**src/rtl/dram_sequencer.sv**
```systemverilog
// RAS/CAS sequencer with CAS-before-RAS refresh scheduling for a 68040 DRAM controller.
// Refresh is granted only from IDLE, so it never interrupts an access.
module dram_sequencer #(
  parameter int REFRESH_DIV = 390,
  parameter int RCD_CYC     = 2,
  parameter int CAS_CYC     = 2,
  parameter int RP_CYC      = 3,
  parameter int REF_CYC     = 4
) (
  input  logic       CLK,
  input  logic       RESET,
  input  logic       REQ,
  input  logic       REQ_RW,
  input  logic [1:0] REQ_BANK,
  input  logic [3:0] REQ_BE,
  input  logic       REQ_BURST,
  output logic       GNT,
  output logic       ACK,
  output logic [1:0] BEAT,
  output logic [3:0] nRAS,
  output logic [3:0] nCAS,
  output logic       MUXSEL,
  output logic       DRAMRW,
  output logic       REF_OVF
);

  typedef enum logic [2:0] {IDLE, ROW, COL, CPRE, PRECH, REF_CAS, REF_RAS} state_t;

  state_t      state;
  logic [15:0] ref_cnt;
  logic [15:0] cyc;
  logic [2:0]  pending;
  logic        rw_q;
  logic        burst_q;
  logic [3:0]  be_q;

  logic       tick;
  logic       ref_dec;
  logic       last_beat;
  logic [3:0] col_cas;

  assign tick      = (ref_cnt == 16'd0);
  assign ref_dec   = (state == IDLE) && (pending != 3'd0);
  assign last_beat = !burst_q || (BEAT == 2'd3);
  assign col_cas   = rw_q ? 4'h0 : ~be_q;

  // A tick that lands on the same edge as a refresh grant cancels out, so it is not counted as lost.
  always_ff @(posedge CLK) begin
    if (RESET) begin
      ref_cnt <= 16'(REFRESH_DIV - 1);
      pending <= 3'd0;
      REF_OVF <= 1'b0;
    end else begin
      ref_cnt <= tick ? 16'(REFRESH_DIV - 1) : ref_cnt - 16'd1;
      if (tick && !ref_dec) begin
        if (pending == 3'd7) REF_OVF <= 1'b1;
        else                 pending <= pending + 3'd1;
      end else if (!tick && ref_dec) begin
        pending <= pending - 3'd1;
      end
    end
  end

  // Outputs are loaded on the edge that enters a state, so they hold for that state's whole duration.
  always_ff @(posedge CLK) begin
    if (RESET) begin
      state   <= IDLE;
      cyc     <= 16'd0;
      rw_q    <= 1'b1;
      burst_q <= 1'b0;
      be_q    <= 4'h0;
      GNT     <= 1'b0;
      ACK     <= 1'b0;
      BEAT    <= 2'd0;
      nRAS    <= 4'hF;
      nCAS    <= 4'hF;
      MUXSEL  <= 1'b0;
      DRAMRW  <= 1'b1;
    end else begin
      GNT <= 1'b0;
      ACK <= 1'b0;
      case (state)
        IDLE: begin
          if (pending != 3'd0) begin
            state  <= REF_CAS;
            nCAS   <= 4'h0;
            nRAS   <= 4'hF;
            DRAMRW <= 1'b1;
            MUXSEL <= 1'b0;
          end else if (REQ) begin
            state   <= ROW;
            rw_q    <= REQ_RW;
            be_q    <= REQ_BE;
            burst_q <= REQ_BURST;
            GNT     <= 1'b1;
            BEAT    <= 2'd0;
            nRAS    <= ~(4'b0001 << REQ_BANK);
            MUXSEL  <= 1'b0;
            DRAMRW  <= REQ_RW;
            cyc     <= 16'(RCD_CYC - 1);
          end
        end
        ROW: begin
          if (cyc == 16'd0) begin
            state  <= COL;
            MUXSEL <= 1'b1;
            nCAS   <= col_cas;
            ACK    <= (CAS_CYC == 1);
            cyc    <= 16'(CAS_CYC - 1);
          end else begin
            cyc <= cyc - 16'd1;
          end
        end
        COL: begin
          if (cyc != 16'd0) begin
            cyc <= cyc - 16'd1;
            ACK <= (cyc == 16'd1);
          end else if (last_beat) begin
            state  <= PRECH;
            nRAS   <= 4'hF;
            nCAS   <= 4'hF;
            MUXSEL <= 1'b0;
            DRAMRW <= 1'b1;
            BEAT   <= 2'd0;
            cyc    <= 16'(RP_CYC - 1);
          end else begin
            state <= CPRE;
            nCAS  <= 4'hF;
            BEAT  <= BEAT + 2'd1;
          end
        end
        CPRE: begin
          state <= COL;
          nCAS  <= col_cas;
          ACK   <= (CAS_CYC == 1);
          cyc   <= 16'(CAS_CYC - 1);
        end
        PRECH: begin
          if (cyc == 16'd0) state <= IDLE;
          else              cyc   <= cyc - 16'd1;
        end
        REF_CAS: begin
          state <= REF_RAS;
          nRAS  <= 4'h0;
          cyc   <= 16'(REF_CYC - 1);
        end
        REF_RAS: begin
          if (cyc == 16'd0) begin
            state <= PRECH;
            nRAS  <= 4'hF;
            nCAS  <= 4'hF;
            cyc   <= 16'(RP_CYC - 1);
          end else begin
            cyc <= cyc - 16'd1;
          end
        end
        default: state <= IDLE;
      endcase
    end
  end

endmodule

```
**config.mk**
```make
export PLATFORM = ihp-sg13g2
export DESIGN_NAME = dram_sequencer
export DESIGN_NICKNAME = d
export VERILOG_FILES = /design/src/rtl/dram_sequencer.sv
export SDC_FILE = /design/constraint.sdc
export NUM_CORES = 1
export LEC_CHECK = 0
export BUFFER_PORTS_ARGS = -buffer_cell sg13g2_buf_2
export CELL_PAD_IN_SITES_DETAIL_PLACEMENT = 0
export CELL_PAD_IN_SITES_GLOBAL_PLACEMENT = 1
export CORE_MARGIN = 22
export CORE_UTILIZATION = 30
export CTS_CLUSTER_DIAMETER = 30
export DETAILED_ROUTE_END_ITERATION = 8
export GPL_TIMING_DRIVEN = 0
export PLACE_DENSITY = 0.54
export SLEW_MARGIN = 20
export SYNTH_ARGS = -nofsm -noshare
export SYNTH_HDL_FRONTEND = slang
export SYNTH_SLANG_ARGS = --single-unit
```
**constraint.sdc**
```tcl
create_clock -name CLK -period 1.9 [get_ports CLK]
set_input_delay 0.19 -clock CLK [delete_from_list [all_inputs] [get_ports CLK]]
set_output_delay 0.19 -clock CLK [all_outputs]
set_load 0.01 [all_outputs]
```
==> out/results.tsv, run 1 <==
stage	metric	value	unit
sta	final hold violations	0	
die	Die Wd	184.0	um
synth	synthesized area	5880	um^2
die	Die ar.	33860	um^2
global_routing	number of global-route vias before repair	2921	
layout	number of diodes	0	
pwr	peak supply drop	0.009594	V
sta	hold slack	0.06597	ns
die	Core ar.	19010	um^2
synth	XOR/XNOR Fraction of Synth Area	3.209	%
run	maxcap violations	0	
synth	flops & latches, synth	59	
synth	multiplexer share of the synthesized area	2.499	%
detailed_routing	ANT nets after route	0	
critical_path	Required @ worst endpoint	2.06	ns
critical_path	type of the worst setup path	flop to flop	
global_routing	first-pass GRT wire length	18620	um
synth	simple-gate area share of the yosys netlist	25.46	%
sta	min Tclk post-route	1.737	ns
place	dpl cell area	6628	um^2
synth	main combinational cell family by area after synthesis	simple AND/OR/NAND/NOR gates	
die	Rows	36	
run_status	failing checks	max-fanout violations	
die	Tap Cells	0	
place	HPWL Detailed	8850	um
global_routing	GRT Metal3 Usage	8.191	%
sta	fmax	0.5756	GHz
critical_path	most frequent cell on the critical path	or4_1	
clock_network	root buffer cell	buf_8	
run_status	outcome	complete, but fails checks	
sta	Rel. slew slack	84.40	%
die	Initial Util	30.94	%
place	port bufs	24	
hold_path	Worst Hold Class	input pin to flop	
clock_network	H-tree lvl count	4	
layout	Layout Nets	497	
critical_path	slowest stage cell, crit path	or4_1	
detailed_routing	DRC	0	
sta	Setup TNS	0	ns
synth	Post-Syn Instances	369	
clock_network	CTS tree	done	
synth	post-synthesis sequential area ratio	49.15	%
detailed_routing	DR iter-0 viols	92	
global_routing	GR Util Metal2	11.97	%
global_routing	GRT Metal4 Usage	0	%
sta	Max Transition Viols Final	0	
sta	Worst Skew	0.005964	ns
global_routing	GRT Residual Overflow	0	
detailed_routing	vias per cell	5.838	
critical_path	CP Cell Sequence	or4_1 > or4_1 > or2_1 > buf_4 > buf_1 > o21ai_1 > xnor2_1 > nor2b_1	
pwr	PwrDens	775.9	nW/um^2
layout	final instance area	7419	um^2
global_routing	GRT Util Overall	4.936	%
synth	Netlist cell types	34	
synth	Mean Syn Cell Area	15.94	um^2
critical_path	endpoint class of the critical path	flop	
pwr	total power	5.756	mW
sta	Final period util	91.44	%
clock_network	worst-skew pair later-pin latency	0.29	ns
layout	share of cells above drive strength 1	10.22	%
synth	Compound-Gate Fraction of Synth Area	15.52	%
layout	P&R area growth vs syn	26.16	%
detailed_routing	Routed WL per cell	23.99	um
critical_path	type of origin of the critical path	flop	
critical_path	Max stage delay on crit path	0.30	ns
die	# IOs	26	
global_routing	largest net degree at the start of global routing	17	
clock_network	cts bufs inserted	17	
die	Die Span Y	184.0	um
place	Routability Congestion	0.4733	
global_routing	GR peak layer	Metal2	
sta	Setup Viol. Count Final	0	
global_routing	initial antenna violation count	0	
detailed_routing	drt first pass iters	5	
sta	Slew @ Worst Pin	0.3911	ns
detailed_routing	via count	2855	
clock_network	clock buffer depth	2	
detailed_routing	routed wire length	11730	um
critical_path	Worst Path Max Fanout	8	
pwr	Leakage	759.1	nW
critical_path	worst path arrival time	1.90	ns
clock_network	count of clock tree sinks	59	
synth	Ys Warns	1	
clock_network	Clock Pin Slew Worst Setup and Hold Paths	0.03	ns
sta	pins over their fanout limit	1	
-- report_power, final --
| part | internal [mW] | switching (mW) |
|---|---|---|
| logic | 0.761 | 1.11 |
| clock network | 1.26 | 0.470 |
| registers | 2.03 | 0.116 |
| total | 4.06 | 1.70 |
-- worst paths after layout --
path	start	endpoint	slack (ns)	depth (start not counted)
min reg2reg	BEAT[1]	BEAT[1]	0.29	2
min	REQ_BE[1]	be_q[1]	0.07	3
max reg2reg	cyc[4]	cyc[13]	0.16	8
max	cyc[4]	cyc[13]	0.16	8
-- layout by cell type (no fill, tap or decap), types with 2 or more instances in the layout --
cell and instances:
a21o_1 8, a21oi_1 38, a221oi_1 4, a22oi_1 2, and3_1 5, buf_1 34
buf_16 16, buf_2 26, buf_4 2, dfrbpq_1 59, inv_1 16, mux2_1 6
nand2_1 33, nand2b_1 11, nand3_1 11, nand3b_1 3, nand4_1 3, nor2_1 29
nor2b_1 14, nor3_1 15, nor3_2 2, nor4_1 14, o21ai_1 41, or2_1 7
or3_1 4, or4_1 7, tiehi 59, xnor2_1 9, xor2_1 4
-- logic make-up after synthesis --
family | after synthesis
AND/OR/NAND/NOR | 162
AO/OA/AOI/OAI | 94
flip-flops | 59
buffers and inverters | 33
XOR/XNOR | 13
multiplexers | 7
other | 1
-- registers in the layout, summed over array words and instances, names as in the netlist, 2 cells and up --
name     count
BEAT         2
be_q         4
cyc         16
nCAS         4
nRAS         4
pending      3
ref_cnt     16
state        3
-- per-stage QoR --
step / cells / utilization, % / setup slack [ns]
2_1_floorplan: 427 / - / 0.5442
3_3_place_gp: 451 / 34.30 / 0.2861
3_5_place_dp: 466 / 34.87 / 0.09123
4_1_cts: 488 / 38.96 / 0.06975
5_1_grt: 489 / 39.03 / -0.0001033
6_report: 489 / 39.03 / 0.1625
-- metal layers --
metal   wire length, um  up-vias
Metal1                -     1531
Metal2             5956     1276
Metal3             5507       48
Metal4              268        0
Metal5                0        -
-- cell type report --
| type | instances | area [um^2] |
|---|---|---|
| Tie cell | 59 | 428.2 |
| Clock buffer | 17 | 749.3 |
| Multi-Input combinational cell | 276 | 2752 |
| Inverter | 11 | 59.88 |
| Buffer | 22 | 177.8 |
| Clock inverter | 5 | 27.22 |
| Sequential cell | 59 | 2890 |
| Fill cell | 1227 | 11590 |
| Timing Repair Buffer | 40 | 333.9 |
-- repair_timing --
action / 4_1_cts / 5_1_grt
hold endpoints to repair: 0 / 0
endpoints found under the setup margin: 0 / 8
gates resized for setup: 0 / 1
hold buffers: 0 / 0
setup buffers: 0 / 1
-- synth_stat cells, drive strengths merged --
cell type  count  share of area [%]
or2            7                1.1
nand3         11                1.7
a21o           8                1.7
and2           1               0.15
a21oi         39                6.1
and3           5                1.1
nor2b         14                2.2
nor3          17                2.7
or4            7                1.7
nand2         33                4.1
dfrbpq        59                 49
xor2           4               0.99
xnor2          9                2.2
or3            4               0.86
nand2b        11                1.7
buf           22                3.0
mux4           1               0.65
nor2          30                3.8
a22oi          2               0.37
inv           11                1.0
nor4          15                3.0
a221oi         4               0.99
and4           1               0.25
nand4          3               0.56
tiehi          1               0.12
nand3b         3               0.65
o21ai         41                6.3
mux2           6                1.9
-- critical path: cells and delay by family, from the launching register on --
family,cells,cell delay (ns)
xor gates and xnor gates,1,0.13
DFF,1,0.20
and+or+nand+nor,4,0.84
buffers and inverters,2,0.25
AOI/OAI and AO/OA,1,0.19
No activity file was read; power rests on OpenSTA's default activity.
==> inputs of run 2 (changes only) <==
==> config.mk (replaced) <==
export PLATFORM = ihp-sg13g2
export DESIGN_NAME = dram_sequencer
export DESIGN_NICKNAME = d
export VERILOG_FILES = /design/src/rtl/dram_sequencer.sv
export SDC_FILE = /design/constraint.sdc
export NUM_CORES = 1
export LEC_CHECK = 0
export BUFFER_PORTS_ARGS = -buffer_cell sg13g2_buf_2
export CELL_PAD_IN_SITES_DETAIL_PLACEMENT = 1
export CELL_PAD_IN_SITES_GLOBAL_PLACEMENT = 2
export CORE_MARGIN = 22
export CORE_UTILIZATION = 30
export CTS_CLUSTER_DIAMETER = 30
export DETAILED_ROUTE_END_ITERATION = 8
export GPL_TIMING_DRIVEN = 0
export PLACE_DENSITY = 0.62
export SLEW_MARGIN = 15
export SYNTH_ARGS = -nofsm -noshare
export SYNTH_HDL_FRONTEND = slang
export SYNTH_SLANG_ARGS = --single-unit
==> constraint.sdc (replaced) <==
create_clock -name CLK -period 2.2 [get_ports CLK]
set_input_delay 0.22 -clock CLK [delete_from_list [all_inputs] [get_ports CLK]]
set_output_delay 0.22 -clock CLK [all_outputs]
set_load 0.01 [all_outputs]
==> out/results.tsv, run 2 (same netlist as run 1, synthesis figures left out) <==
stage	metric	value	unit	change
hold_path	Hold Path End	be_q[1]		
critical_path	reg2reg end	cyc[11]		
clock_network	CTS tree	done		
sta	Final Worst Setup Slack	0.3687	ns	+0.2062 ns
sta	min Tclk post-route	1.831	ns	+0.09382 ns
die	# IOs	26		unchanged
detailed_routing	ANT nets after route	0		unchanged
detailed_routing	DR iter-0 viols	136		+48%
clock_network	worst-skew pair later-pin latency	0.29	ns	about the same
die	Die Span Y	184.0	um	unchanged
clock_network	root buffer cell	buf_8		
die	Tap Cells	0		unchanged
detailed_routing	drt first pass iters	4		-1
critical_path	type of the worst setup path	flop to flop		
critical_path	Reg2Reg Depth	9		+1
hold_path	hold wc startpoint	REQ_BE[1]		
detailed_routing	vias per cell	5.902		+1.1%
detailed_routing	Metal4 wire len	65	um	-76%
die	Initial Util	30.94	%	unchanged
clock_network	post_cts resized	0		unchanged
sta	pins over their fanout limit	1		unchanged
run_status	failing checks	max-fanout violations		
clock_network	Clock Pin Slew Worst Setup and Hold Paths	0.03	ns	about the same
critical_path	endpoint class of the critical path	flop		
global_routing	largest net degree at the start of global routing	17		unchanged
clock_network	clock buffer depth	2		unchanged
global_routing	first-pass GRT wire length	20210	um	+8.5%
detailed_routing	routed wire length	12450	um	+6.1%
critical_path	FF-to-FF Start	state[2]		
sta	Rel. slew slack	83.72	%	-0.69 points
place	port bufs	24		unchanged
die	Rows	36		unchanged
hold_path	Worst Hold Class	input pin to flop		
critical_path	Worst Path Max Fanout	8		unchanged
die	Die Wd	184.0	um	unchanged
critical_path	Required @ worst endpoint	2.36	ns	+0.30 ns
layout	share of cells above drive strength 1	10.04	%	-0.18 points
global_routing	initial antenna violation count	0		unchanged
critical_path	type of origin of the critical path	flop		
clock_network	Post-CTS Setup Bufs	0		unchanged
pwr	Leakage	720.6	nW	-5.1%
critical_path	worst path arrival time	1.99	ns	+0.09 ns
layout	Layout fillers	1363		+11%
clock_network	cts bufs inserted	17		unchanged
pwr	peak supply drop	0.01319	V	+37%
critical_path	Reg2Reg Setup Slack	0.37	ns	+0.21 ns
place	dpl cell area	6628	um^2	unchanged
layout	P&R area growth vs syn	25.92	%	
sta	Setup Viol. Count Final	0		unchanged
place	pre-CTS setup slack	0.3356	ns	+0.2444 ns
sta	fmax	0.5461	GHz	-5.1%
layout	Layout Utilization	38.96	%	-0.076 points
sta	Final period util	83.24	%	-8.2 points
clock_network	CTS hold repair buffers	0		unchanged
place	Routability Congestion	0.4716		-0.36%
place	HPWL Detailed	9436	um	+6.6%
layout	number of diodes	0		unchanged
global_routing	GRT Residual Overflow	0		unchanged
detailed_routing	via count	2880		+0.88%
place	Placed Cells	466		unchanged
run_status	outcome	complete, but fails checks		
layout	Layout Nets	496		-0.20%
sta	final hold violations	0		unchanged
detailed_routing	Metal3 WL	5789	um	+5.1%
sta	RSZ-0062 raised after global routing	no		
detailed_routing	DRT Metal2 WL	6598	um	+11%
layout	most frequent cells in the layout	dfrbpq_1, tiehi, o21ai_1		
sta	Worst Skew	0.003638	ns	-0.002326 ns
global_routing	GRT Util Overall	5.303	%	+0.37 points
sta	hold slack	0.1009	ns	+0.03492 ns
sta	Setup TNS	0	ns	unchanged
global_routing	number of global-route vias before repair	3117		+6.7%
hold_path	Hold Crit Depth	3		unchanged
detailed_routing	Routed WL per cell	25.52	um	+6.3%
pwr	total power	5.004	mW	-13%
sta	Slew @ Worst Pin	0.4083	ns	+0.01722 ns
pwr	PwrDens	675.9	nW/um^2	-13%
sta	Max Transition Viols Final	0		unchanged
die	Die ar.	33860	um^2	unchanged
layout	Top Registers	cyc (16), ref_cnt (16)		
layout	final instance area	7405	um^2	-0.20%
clock_network	count of clock tree sinks	59		unchanged
run	maxcap violations	0		unchanged
die	Core ar.	19010	um^2	unchanged
layout	non-filler cells, final	488		-0.20%
detailed_routing	DRC	0		unchanged
clock_network	H-tree lvl count	4		unchanged
run 2: cell count changes in the layout (fill, tap and decap cells not counted), sizes merged:
cell  delta
buf      -1
run 2: layout make-up:
cell class              instances  area (um^2)  share of cell area [%]
multi-input cells             276         2745                   37.07
clock buffers                  17        749.3                   10.12
repair buffers                 39        326.6                   4.411
flip-flops and latches         59         2890                   39.03
plain buffers                  22        177.8                   2.401
clock inverters                 5        27.22                  0.3676
tie cells                      59        428.2                   5.783
inverters                      11        59.88                  0.8086
run 2: worst max path at each step:
| stage | from | end | slack (ns) | cells past startpoint |
|---|---|---|---|---|
| after floorplan | cyc[4] | cyc[13] | 0.84 | 7 |
| after global placement | state[2] | cyc[13] | 0.56 | 7 |
| after detailed placement | state[2] | cyc[11] | 0.34 | 9 |
| after CTS | state[2] | cyc[11] | 0.34 | 9 |
| after global routing | state[2] | cyc[11] | 0.18 | 9 |
| final | state[2] | cyc[11] | 0.37 | 9 |
run 2: power by group:
group / switching [mW] / internal (mW)
Combinational: 0.978 / 0.651
Sequential: 0.102 / 1.76
Clock: 0.424 / 1.09
Total: 1.50 / 3.50
run 2: critical path: stages (launching register included):
cell and delay (ns):
dfrbpq_1 0.23, buf_1 0.12, buf_1 0.18, inv_1 0.18, nor3_1 0.37, a21oi_1 0.09
a21o_1 0.18, buf_4 0.10, buf_1 0.15, a21oi_1 0.10
run 2: metal layers:
metal,share of wire (%),GRT usage (%)
Metal2,53,13.02
Metal3,46,8.674
Metal4,0.52,0
Metal5,0,0
==> inputs of run 3 (changes only) <==
--- a/config.mk
+++ b/config.mk
@@ -5,6 +5,7 @@
 export SDC_FILE = /design/constraint.sdc
 export NUM_CORES = 1
 export LEC_CHECK = 0
+export ABC_AREA = 1
 export BUFFER_PORTS_ARGS = -buffer_cell sg13g2_buf_2
 export CELL_PAD_IN_SITES_DETAIL_PLACEMENT = 1
 export CELL_PAD_IN_SITES_GLOBAL_PLACEMENT = 2
@@ -13,7 +14,7 @@
 export CTS_CLUSTER_DIAMETER = 30
 export DETAILED_ROUTE_END_ITERATION = 8
 export GPL_TIMING_DRIVEN = 0
-export PLACE_DENSITY = 0.62
+export PLACE_DENSITY = 0.65
 export SLEW_MARGIN = 15
 export SYNTH_ARGS = -nofsm -noshare
 export SYNTH_HDL_FRONTEND = slang
==> constraint.sdc (replaced) <==
create_clock -name CLK -period 1.8 [get_ports CLK]
set_input_delay 0.18 -clock CLK [delete_from_list [all_inputs] [get_ports CLK]]
set_output_delay 0.18 -clock CLK [all_outputs]
set_load 0.01 [all_outputs]
==> out/results.tsv, run 3 <==
stage	metric	value	unit	change
global_routing	initial antenna violation count	0		unchanged
run	maxcap violations	0		unchanged
detailed_routing	DRT Metal2 WL	7215	um	+9.4%
detailed_routing	Metal3 WL	5037	um	-13%
sta	fmax	0.6086	GHz	+11%
synth	main flop type after synthesis	dfrbpq_1		
layout	register area	2890	um^2	unchanged
global_routing	number of global-route vias before repair	3108		-0.29%
global_routing	GRT Util Overall	5.284	%	-0.019 points
critical_path	Reg2Reg Setup Slack	0.16	ns	-0.21 ns
synth	synthesized area	5699	um^2	-3.1%
pwr	PwrDens	745.7	nW/um^2	+10%
sta	Setup Viol. Count Final	0		unchanged
detailed_routing	DR iter-0 viols	70		-49%
critical_path	type of origin of the critical path	flop		
synth	Netlist cell types	23		-32%
die	# IOs	26		unchanged
pwr	peak supply drop	0.008323	V	-37%
layout	footprint of the multi-input gates	2444	um^2	-11%
place	HPWL Detailed	9399	um	-0.39%
critical_path	Max stage delay on crit path	0.20	ns	-0.17 ns
synth	share of the synthesized area in the top cell type	50.72	%	+1.6 points
detailed_routing	via count	2892		+0.42%
clock_network	worst-skew pair later-pin latency	0.33	ns	+0.04 ns
detailed_routing	drt first pass iters	4		unchanged
run_status	outcome	complete, but fails checks		
layout	share of cells above drive strength 1	12.50	%	+2.5 points
synth	commonest cells in the netlist	nand2_1, dfrbpq_1, inv_1		
detailed_routing	ANT nets after route	0		unchanged
detailed_routing	vias per cell	5.316		-9.9%
synth	post-synthesis sequential area ratio	50.72	%	+1.6 points
die	Core ar.	18680	um^2	-1.7%
layout	most frequent cells in the layout	nand2_1, dfrbpq_1, tiehi		
hold_path	hold wc startpoint	REQ_BURST		
hold_path	Worst Hold Class	input pin to flop		
sta	pins over their fanout limit	1		unchanged
global_routing	first-pass GRT wire length	19740	um	-2.4%
sta	Final period util	91.29	%	+8.0 points
critical_path	FF-to-FF Start	state[1]		
layout	Top Registers	cyc (16), ref_cnt (16)		
sta	min Tclk post-route	1.643	ns	-0.1881 ns
synth	Yosys top cell by area	dfrbpq_1		
place	Routability Congestion	0.4788		+1.5%
sta	Rel. slew slack	90.41	%	+6.7 points
synth	Post-Syn Instances	407		+10%
global_routing	GRT Residual Overflow	0		unchanged
layout	P&R area growth vs syn	24.07	%	
pwr	Leakage	700.5	nW	-2.8%
clock_network	root buffer cell	buf_4		
clock_network	H-tree lvl count	4		unchanged
layout	Layout fillers	1408		+3.3%
die	Die ar.	33060	um^2	-2.4%
sta	Slew @ Worst Pin	0.2404	ns	-0.1679 ns
synth	top cells by area, synth	dfrbpq_1, nand2_1, a21oi_1		
synth	flops & latches, synth	59		unchanged
layout	Layout Nets	552		+11%
die	Rows	36		unchanged
critical_path	slowest stage cell, crit path	dfrbpq_1		
critical_path	Worst Path Max Fanout	8		unchanged
critical_path	CP Cell Sequence	inv_1 > nor2_1 > inv_2 > nor2_2 > nand3_1 > buf_1 > nand2_1 > inv_1 > nand3_1 > buf_1 > nand2_1 > nand2_1 > nand3_1		
sta	RSZ-0062 raised after global routing	yes		
clock_network	Clock Pin Slew Worst Setup and Hold Paths	0.03	ns	about the same
layout	commonest non-fill, non-tap cell in the layout	nand2_1		
place	dpl cell area	6427	um^2	-3.0%
place	Placed Cells	501		+7.5%
detailed_routing	DRC	0		unchanged
critical_path	endpoint class of the critical path	flop		
critical_path	delay-heaviest family, CP	simple AND/OR/NAND/NOR gates		
global_routing	largest net degree at the start of global routing	17		unchanged
synth	Mean Syn Cell Area	14.00	um^2	-12%
synth	most common cell in the netlist	nand2_1		
layout	number of diodes	0		unchanged
critical_path	Buffers & Inverters on Critical Path	5		unchanged
clock_network	count of clock tree sinks	59		unchanged
detailed_routing	Routed WL per cell	22.70	um	-11%
clock_network	CTS tree	done		
sta	Max Transition Viols Final	0		unchanged
place	port bufs	25		+4.2%
detailed_routing	routed wire length	12350	um	-0.84%
run_status	failing checks	max-fanout violations		
die	Die Span Y	181.8	um	-1.2%
critical_path	type of the worst setup path	flop to flop		
layout	non-filler cells, final	544		+11%
die	Initial Util	30.51	%	-0.43 points
synth	Ys Warns	1		unchanged
layout	final instance area	7071	um^2	-4.5%
detailed_routing	Metal4 wire len	95	um	+46%
die	Die Wd	181.8	um	-1.2%
critical_path	worst path arrival time	1.84	ns	-0.15 ns
die	Tap Cells	0		unchanged
clock_network	cts bufs inserted	17		unchanged
critical_path	Crit. Startpoint	state[1]		
critical_path	Required @ worst endpoint	2.00	ns	-0.36 ns
sta	Worst Skew	0.003056	ns	-0.0005817 ns
clock_network	clock buffer depth	2		unchanged
sta	final hold violations	0		unchanged
[run 3: changes by cell type in the layout (fill, tap and decap cells not counted), sizes merged, moves of 9 or more]
cell / delta
inv: +44
nand2: +36
nor2: +24
nand3: +23
nor2b: -14
a21oi: +12
o21ai: -10
buf: +9
nor4: -9
[run 3: cell families after synthesis]
kind of cell           Yosys count  synth area share (%)
flip-flops                      59                 50.72
buffers and inverters           68                 6.972
other                            1                0.1273
AND/OR/NAND/NOR                189                 27.22
AO/OA/AOI/OAI                   84                 13.43
XOR/XNOR                         6                 1.528
[run 3: final timing paths]
kind	depth (start not counted)	endpoint
worst min-delay path	3	burst_q
worst max-delay path	13	nRAS[3]
worst min register to register	2	burst_q
worst max register to register	13	nRAS[3]
[run 3: repair_timing]
item	4_1_cts	5_1_grt
endpoints found under the setup margin	28	33
pin swaps	4	7
setup buffers	4	17
gates resized for setup	5	12
hold buffers	0	0
[run 3: worst reg2reg max path, stage by stage (launching register included)]
cell	delay, ns
dfrbpq_1	0.20
inv_1	0.11
nor2_1	0.13
inv_2	0.11
nor2_2	0.10
nand3_1	0.13
buf_1	0.11
nand2_1	0.06
inv_1	0.05
nand3_1	0.05
buf_1	0.17
nand2_1	0.14
nand2_1	0.06
nand3_1	0.08
[run 3: metrics by stage]
| step | setup TNS, ns | utilization, % | power [mW] | hold slack (ns) | setup slack (ns) |
|---|---|---|---|---|---|
| 2_1_floorplan | 0 | - | 3.499 | 0.2662 | 0.2988 |
| 3_3_place_gp | -2.564 | 33.97 | 4.014 | 0.2803 | -0.2749 |
| 3_5_place_dp | -5.168 | 34.40 | 4.075 | 0.2839 | -0.3863 |
| 4_1_cts | 0 | 36.96 | 5.234 | 0.05209 | 0.01373 |
| 5_1_grt | -0.2712 | 37.85 | 5.671 | 0.04347 | -0.03853 |
| 6_report | 0 | 37.85 | 5.272 | 0.06459 | 0.1568 |
[run 3: where the power goes]
part	switching [mW]	internal (mW)	total (mW)
registers	0.129	2.16	2.29
clock network	0.416	0.677	1.09
logic	1.22	0.676	1.89
[run 3: per-layer routing]
layer | GRT usage [%] | part of all wire, %
Metal5 | 0 | 0
Metal4 | 0.09533 | 0.77
Metal3 | 8.090 | 41
Metal2 | 13.60 | 58
[run 3: layout make-up]
class | count | share of cell area [%]
timing repair buffer | 57 | 6.903
sequential | 59 | 40.88
clock buffer | 17 | 5.543
multi-input combinational | 279 | 34.57
buffer | 13 | 1.386
inverter | 55 | 4.285
tie | 59 | 6.056
clock inverter | 5 | 0.3849
